--- config.mk ---
export PLATFORM = ihp-sg13g2
export DESIGN_NAME = uart_rx_fsm
export DESIGN_NICKNAME = d
export VERILOG_FILES = /design/src/rtl/uart_rx_fsm.sv
export SDC_FILE = /design/constraint.sdc
export NUM_CORES = 1
export LEC_CHECK = 0
export BUFFER_PORTS_ARGS = -buffer_cell sg13g2_buf_2
export CORE_MARGIN = 24
export CORE_UTILIZATION = 56
export DETAILED_ROUTE_END_ITERATION = 10
export HOLD_SLACK_MARGIN = 0.03
export PLACE_DENSITY = 0.8
export SKIP_LAST_GASP = 1
export SLEW_MARGIN = 5
export SYNTH_ARGS = -nofsm -noshare
export SYNTH_HDL_FRONTEND = slang
export SYNTH_SLANG_ARGS = --single-unit
--- constraint.sdc ---
create_clock -name clk -period 1.4 [get_ports clk]
set_clock_uncertainty 0.05 [all_clocks]
set_input_delay 0.28 -clock clk [delete_from_list [all_inputs] [get_ports clk]]
set_output_delay 0.28 -clock clk [all_outputs]
set_load 0.005 [all_outputs]
--- src/rtl/uart_rx_fsm.sv ---
// ---------------------------------------------------------------------------
// uart_rx_fsm
//
// Receive-side control for an 8x oversampled UART. The FSM walks one frame
// (start, DATA_WIDTH data bits LSB first, optional parity, stop), samples
// each bit three times around its centre and votes. Frames with a correct
// stop bit and correct parity update p_data. Bad frames pulse an error
// output instead.
//
// The oversample/bit counter lives outside this block. It is held clear
// while cnt_enable is low. It free-runs while cnt_enable is high: edge_cnt
// counts 0..7 and bit_cnt steps on the cycle after edge_cnt==7.
//
// Ports
//   clk         in   rising-edge clock, 8x the bit rate
//   rst         in   synchronous active-high reset
//   rx_in       in   serial line, idle high, already synchronised to clk
//   par_en      in   1 = parity bit follows the data bits
//   par_typ     in   0 = even parity, 1 = odd parity
//   edge_cnt    in   [2:0] oversample position inside the current bit
//   bit_cnt     in   [3:0] bit index inside the current frame
//   cnt_enable  out  runs the external counter; low clears it
//   p_data      out  [DATA_WIDTH-1:0] last error-free received word
//   data_valid  out  one-cycle pulse when p_data has been updated
//   par_err     out  one-cycle pulse, parity mismatch on the finished frame
//   stp_err     out  one-cycle pulse, stop bit sampled low
// ---------------------------------------------------------------------------
module uart_rx_fsm #(
    parameter int DATA_WIDTH = 8
) (
    input  logic                  clk,
    input  logic                  rst,
    input  logic                  rx_in,
    input  logic                  par_en,
    input  logic                  par_typ,
    input  logic [2:0]            edge_cnt,
    input  logic [3:0]            bit_cnt,
    output logic                  cnt_enable,
    output logic [DATA_WIDTH-1:0] p_data,
    output logic                  data_valid,
    output logic                  par_err,
    output logic                  stp_err
);

    localparam logic [3:0] LP_LAST_BIT = 4'(DATA_WIDTH);

    typedef enum logic [2:0] {
        IDLE   = 3'd0,
        START  = 3'd1,
        DATA   = 3'd2,
        PARITY = 3'd3,
        STOP   = 3'd4
    } state_t;

    state_t                r_state;
    state_t                w_nextState;

    logic [2:0]            r_samples;
    logic [DATA_WIDTH-1:0] r_shift;
    logic [DATA_WIDTH-1:0] r_pData;
    logic                  r_parEn;
    logic                  r_parTyp;
    logic                  r_parFlag;
    logic                  r_stpFlag;
    logic                  r_dataValid;
    logic                  r_parErr;
    logic                  r_stpErr;

    logic                  w_majority;
    logic                  w_parExpected;
    logic                  w_edge6;
    logic                  w_edge7;
    logic                  w_startFrame;
    logic                  w_shiftEn;
    logic                  w_parFlagSet;
    logic                  w_stpFlagSet;
    logic                  w_frameEnd;

    // The three centre samples are registered at edge_cnt 3, 4 and 5, so the
    // vote is stable from edge_cnt 6 onwards. Deciding at 6 leaves edge_cnt 7
    // free for the state change, which keeps the decision and the move apart.
    assign w_majority    = (r_samples[0] & r_samples[1]) |
                           (r_samples[0] & r_samples[2]) |
                           (r_samples[1] & r_samples[2]);
    assign w_parExpected = (^r_shift) ^ r_parTyp;
    assign w_edge6       = (edge_cnt == 3'd6);
    assign w_edge7       = (edge_cnt == 3'd7);

    assign cnt_enable    = (r_state != IDLE);
    assign p_data        = r_pData;
    assign data_valid    = r_dataValid;
    assign par_err       = r_parErr;
    assign stp_err       = r_stpErr;

    // State register. Reset wins over any transition computed for this cycle,
    // so a frame aborted by reset never reaches STOP and never pulses.
    always_ff @(posedge clk) begin
        if (rst) begin
            r_state <= IDLE;
        end else begin
            r_state <= w_nextState;
        end
    end

    // Next-state and datapath-control decode. Every bit decision happens at
    // edge_cnt 6 and every move between bits at edge_cnt 7. The one exception
    // is a false start, which leaves START straight from edge_cnt 6 so the
    // line is watched again as soon as possible. A bit_cnt beyond the frame
    // length while in DATA means the counter and FSM have lost step. The
    // frame is dropped silently rather than finishing on a bad count.
    always_comb begin
        w_nextState  = r_state;
        w_startFrame = 1'b0;
        w_shiftEn    = 1'b0;
        w_parFlagSet = 1'b0;
        w_stpFlagSet = 1'b0;
        w_frameEnd   = 1'b0;
        case (r_state)
            IDLE: begin
                if (!rx_in) begin
                    w_nextState  = START;
                    w_startFrame = 1'b1;
                end
            end
            START: begin
                if (w_edge6 && w_majority) begin
                    w_nextState = IDLE;
                end else if (w_edge7) begin
                    w_nextState = DATA;
                end
            end
            DATA: begin
                if (bit_cnt > LP_LAST_BIT) begin
                    w_nextState = IDLE;
                end else begin
                    if (w_edge6) begin
                        w_shiftEn = 1'b1;
                    end
                    if (w_edge7 && (bit_cnt == LP_LAST_BIT)) begin
                        w_nextState = r_parEn ? PARITY : STOP;
                    end
                end
            end
            PARITY: begin
                if (w_edge6 && (w_majority != w_parExpected)) begin
                    w_parFlagSet = 1'b1;
                end
                if (w_edge7) begin
                    w_nextState = STOP;
                end
            end
            STOP: begin
                if (w_edge6 && !w_majority) begin
                    w_stpFlagSet = 1'b1;
                end
                if (w_edge7) begin
                    w_nextState = IDLE;
                    w_frameEnd  = 1'b1;
                end
            end
            default: begin
                w_nextState = IDLE;
            end
        endcase
    end

    // Centre sampler. The counter sits at 0 whenever the FSM is idle, so
    // these only ever load while a frame is in progress.
    always_ff @(posedge clk) begin
        if (rst) begin
            r_samples <= '0;
        end else begin
            if (edge_cnt == 3'd3) begin
                r_samples[0] <= rx_in;
            end
            if (edge_cnt == 3'd4) begin
                r_samples[1] <= rx_in;
            end
            if (edge_cnt == 3'd5) begin
                r_samples[2] <= rx_in;
            end
        end
    end

    // Frame configuration and error flags. Parity settings are captured on
    // the edge that detects the start bit, so a host changing them mid-frame
    // cannot corrupt the frame already in flight. The flags are cleared on
    // that same edge, so each frame is judged only on its own bits.
    always_ff @(posedge clk) begin
        if (rst) begin
            r_parEn   <= 1'b0;
            r_parTyp  <= 1'b0;
            r_parFlag <= 1'b0;
            r_stpFlag <= 1'b0;
        end else if (w_startFrame) begin
            r_parEn   <= par_en;
            r_parTyp  <= par_typ;
            r_parFlag <= 1'b0;
            r_stpFlag <= 1'b0;
        end else begin
            if (w_parFlagSet) begin
                r_parFlag <= 1'b1;
            end
            if (w_stpFlagSet) begin
                r_stpFlag <= 1'b1;
            end
        end
    end

    // Data shift register. Bits arrive LSB first, so each new bit enters at
    // the top and moves down. After DATA_WIDTH shifts, the first bit
    // received sits in bit 0.
    always_ff @(posedge clk) begin
        if (rst) begin
            r_shift <= '0;
        end else if (w_shiftEn) begin
            r_shift <= {w_majority, r_shift[DATA_WIDTH-1:1]};
        end
    end

    // Frame result. On the edge that leaves STOP, a clean frame publishes
    // the word and pulses data_valid. A flagged frame pulses only its error
    // outputs and leaves the last good word on p_data untouched.
    always_ff @(posedge clk) begin
        if (rst) begin
            r_pData     <= '0;
            r_dataValid <= 1'b0;
            r_parErr    <= 1'b0;
            r_stpErr    <= 1'b0;
        end else begin
            r_dataValid <= 1'b0;
            r_parErr    <= 1'b0;
            r_stpErr    <= 1'b0;
            if (w_frameEnd) begin
                if (!r_parFlag && !r_stpFlag) begin
                    r_dataValid <= 1'b1;
                    r_pData     <= r_shift;
                end else begin
                    r_parErr <= r_parFlag;
                    r_stpErr <= r_stpFlag;
                end
            end
        end
    end

endmodule

======== Word-level counts from Yosys, hierarchy flattened ========
Index checks and enable logic that the tools add are counted.
W data, S select, Z words.
word-level totals
  logic and storage cells ................. 74
  output and inout bits ................... 12
  register bits after elaboration ......... 29
  input port bits ......................... 12
cells by class
  reduce and logical (&&, ||, !) cells .... 16
  magnitude comparators ................... 1
  muxes and demuxes ....................... 21
  equality and inequality tests ........... 16
  bitwise operators ....................... 7
operators with widths
  kind                  number
  $mux W3               8
  $eq A3 B3 Y1 const B  5
  $pmux W3 S5           1
  $mux W1               12
  $eq A3 B2 Y1 const B  3
  $reduce_xor A8 Y1     1
  $ne A2 B2 Y1 const B  3
  $ne A3 B3 Y1 const B  2
  $logic_and A1 B1 Y1   5
  $reduce_and A5 Y1     1
  $eq A4 B4 Y1 const B  1
  $gt A4 B4 Y1 const B  1
  $reduce_or A2 Y1      2
  $and A1 B1 Y1         3
  $eq A3 B1 Y1 const B  1
  $logic_not A1 Y1      3
  $logic_not A3 Y1      1
  $reduce_bool A3 Y1    1
  $reduce_or A3 Y1      1
  $or A1 B1 Y1          2
  $reduce_and A2 Y1     1
  $ne A1 B1 Y1          1
  $not A1 Y1            1
  $xor A1 B1 Y1         1

======== Depth between registers and ports, before layout ========
  depth after elaboration ................. 7
  gate-level depth with buffers ........... 7
  mapped depth without buffers ............ 5

======== Worst setup path before layout ========
No wires, ideal clock.
  kind .................................... input-to-reg
  start ................................... input edge_cnt[1]
  end ..................................... register r_shift[6]
  path slack .............................. 0.292 ns
  setup time .............................. 0.117 ns
  required time ........................... 1.233 ns
  arrival time ............................ 0.941 ns
  cell stages on the path ................. 6
  cells stage by stage .................... and2_2 > nor2b_2 > nand4_1 > buf_4 > mux2_1 > and2_1
on the way
  longest elaborated chain between the ends .. 4
RTL lines
  element               RTL line  RTL
  from (decl)           36        input logic [2:0] edge_cnt,
  $eq A3 B3 Y1          86        assign w_edge6 = (edge_cnt == 3'd6);
  $mux W1               136       if (w_edge6) begin
  $mux W1               133       if (bit_cnt > LP_LAST_BIT) begin
  $mux W1               118       case (r_state)
  to (signal assigned)  217       r_shift <= {w_majority, r_shift[DATA_WIDTH-1:1]};
  to (decl)             59        logic [DATA_WIDTH-1:0] r_shift;
Every way passes these cells.
A chain may end at the register's enable or synchronous reset.

======== Worst setup path after layout ========
  start ................................... register r_state[1]
  end ..................................... output cnt_enable
on the way
  longest elaborated chain between the ends .. 1
RTL lines
  element                 RTL line  RTL
  from (decl)             55        state_t r_state;
  from (signal assigned)  101       r_state <= w_nextState;
  $reduce_bool A3 Y1      89        assign cnt_enable = (r_state != IDLE);
  to (decl)               38        output logic cnt_enable,
Every way passes these cells.

==> flow_metrics.tcl <==
set metrics [dict create \
    status "completed" \
    hpwl_mm 3.77 \
    antennaDiodeCount 0 \
    setup_viol 0 \
    metal3_length_mm 2.03 \
    r2r_cells 5 \
    relSlewSlack 0.900 \
    die-area_mm2 0.0141 \
    drv_fanout 0 \
    globalplace.congestion 0.499 \
    cts_made_buffers 9 \
    num-nets-final 238 \
    area_growth_pct 19.3 \
    grt_usage 0.0510 \
    finalHoldViolCount 0 \
    die_h_um 119 \
    timing.hold.ws_ps 192 \
    wl_per_cell_um 20.6 \
    syn_inst 163 \
    min_to "r_parTyp" \
    dr.first_iter.drc_count 96 \
    antenna_left 0 \
    r2r_slack_ps 250 \
    metal4_length_um 273 \
    synth_warnings 1 \
    startpoint "r_state[1]" \
    first_global_vias 1294 \
    cts_tree "done" \
    metal2_length_mm 2.36 \
    hold_path.class "input pin to flip-flop" \
    io_pins 24 \
    cp_num_buf_inv 2 \
    p_per_area_mw_per_mm2 574 \
    synth_seq_area_share 0.509 \
    post-cts-setup-buffer-count 0 \
    cts_hold_buf 0 \
    netlist_area_mm2 0.00279 \
    reg2reg_to "r_shift[0]" \
    maxSlewViolCount 0 \
    p_leak_nw 109 \
    core_area_mm2 0.00480 \
    worst-endpoint-arrival_ps 840 \
    drive_gt1_frac 0.172 \
    top_usage_layer "Metal2" \
    period_share 0.834 \
    holdPathStages 3 \
    clk_pin_slew_worst_paths_ps 40 \
    gr-usage-metal3 0.0786 \
    post_cts_resized 0 \
    start_util 0.582 \
    min_from "par_typ" \
    antenna_found_initial 0 \
    grt_pass1_wl_mm 7.86 \
    drv_cap 0 \
    clkSinkCount 29 \
    tap_cells 0 \
    vdd_ir_drop_max_mv 6.14 \
    wl_mm 4.67 \
    synth_cell_types 32 \
    cp-end-kind "output port" \
    avgSynthCellArea_um2 17.1 \
    rows 18 \
    path_cells "buf_1 -> nand2b_1 -> buf_2" \
    gr-usage-metal4 0.00404 \
    dieWidth_um 119 \
    critPathKind "flip-flop to output port" \
    grt-ovfl-total 0 \
    layout_common_cells "dfrbpq_1 (29), tiehi (29), nand2_1 (27), buf_2 (24)" \
    critPathMaxStageDelay_ps 260 \
    fillers 233 \
    h-tree-depth 3 \
    multi_input_area_mm2 0.00126 \
    fmax_mhz 856 \
    vias_per_cell 5.61 \
    grt_max_degree 9 \
    crit_fanout 7 \
    route.vias.total 1274 \
    startpoint_type "flip-flop" \
    ys_ff_latch 29 \
    setup_tns_ps 0 \
    critPathRequiredTime_ps 1070 \
    clk_path_buf_depth 2 \
    crit_slowest_cell "dfrbpq_1" \
    cp_top_family "flip-flops" \
    drc 0 \
    fin_crit_ps 1170 \
    rsz0062_at_grt "false" \
    io_buffer_count 23 \
    cts-root-buf "buf_4" \
    firstDrtPassIters 4 \
    metal2_usage 0.128 \
    timing.rr.start "r_state[1]" \
    seq_area_mm2 0.00142 \
    clk_latency_ps 210 \
    worst_pin_slew_ps 250 \
]
==> cell usage after synthesis <==
cell type / count / area share
buf_4: 4 / 0.021
xnor2_1: 7 / 0.036
nand2_1: 27 / 0.070
and2_1: 14 / 0.045
nor3_1: 4 / 0.013
or3_1: 1 / 0.0045
and3_1: 1 / 0.0045
tiehi: 1 / 0.0026
xor2_1: 2 / 0.010
and2_2: 1 / 0.0039
nor3_2: 1 / 0.0058
nand3_1: 3 / 0.0097
a221oi_1: 1 / 0.0052
or4_1: 2 / 0.010
nand4_1: 3 / 0.012
mux2_1: 11 / 0.071
o21ai_1: 6 / 0.019
nand2b_1: 6 / 0.019
dfrbpq_1: 29 / 0.51
or3_2: 1 / 0.0052
nor2b_1: 3 / 0.0097
nor2b_2: 1 / 0.0045
inv_1: 5 / 0.0097
nor2_1: 4 / 0.010
nand3b_1: 1 / 0.0045
buf_1: 3 / 0.0078
a21oi_1: 14 / 0.045
a21o_1: 1 / 0.0045
or2_1: 1 / 0.0032
nor4_1: 3 / 0.012
a21o_2: 1 / 0.0052
nor2_2: 1 / 0.0039
==> worst max-delay path by stage <==
stage	end	slack [ps]	cells after the start
after floorplan	r_shift[6]	290	6
after global placement	r_shift[3]	100	7
after detailed placement	r_shift[0]	50	7
after CTS	cnt_enable	230	3
after global routing	p_data[4]	150	5
final	cnt_enable	230	3
==> sequential cells by signal, indices dropped and copies added (netlist names) <==
signal / flops
data_valid: 1
p_data: 8
par_err: 1
r_parEn: 1
r_parFlag: 1
r_parTyp: 1
r_samples: 3
r_shift: 8
r_state: 3
r_stpFlag: 1
stp_err: 1
==> where the power goes <==
| group | switching (W) | internal [W] |
|---|---|---|
| clock network | 0.000194 | 0.000241 |
| logic | 0.000141 | 0.000131 |
| registers | 0.0000347 | 0.00117 |
| total | 0.000370 | 0.00154 |
==> layout make-up <==
type	instances	area share
sequential	29	0.426
multi-input combinational	121	0.377
timing repair buffer	31	0.0806
tie	29	0.0632
clock buffer	9	0.0392
inverter	5	0.00817
clock inverter	3	0.00490
==> cells by family after synthesis <==
logic type / synth area share
buffers and inverters: 0.0383
xor gates and xnor gates: 0.0468
muxes: 0.0715
other: 0.00260
and+or+nand+nor: 0.252
DFF: 0.509
AOI/OAI and AO/OA: 0.0799
==> through the flow <==
step,total power (W),cells,util,cell area [um2],setup WS [ps]
2_1_floorplan,0.00142,191,-,3000,292
3_5_place_dp,0.00148,215,0.663,3180,47.7
3_3_place_gp,0.00147,215,0.663,3180,98.7
4_1_cts,0.00192,227,0.694,3330,233
6_report,0.00191,227,0.694,3330,232
5_1_grt,0.00200,227,0.694,3330,151
==> per-layer routing <==
metal | share of wire | vias up
Metal1 | - | 669
Metal2 | 0.51 | 555
Metal3 | 0.44 | 50
Metal4 | 0.059 | 0
Metal5 | 0 | -
==> tightest hold or removal path, cell delays in order <==
cell and delay (ps):
buf_2 60, nand2_1 30, a21oi_1 40
No activity file was read; power rests on OpenSTA's default activity.
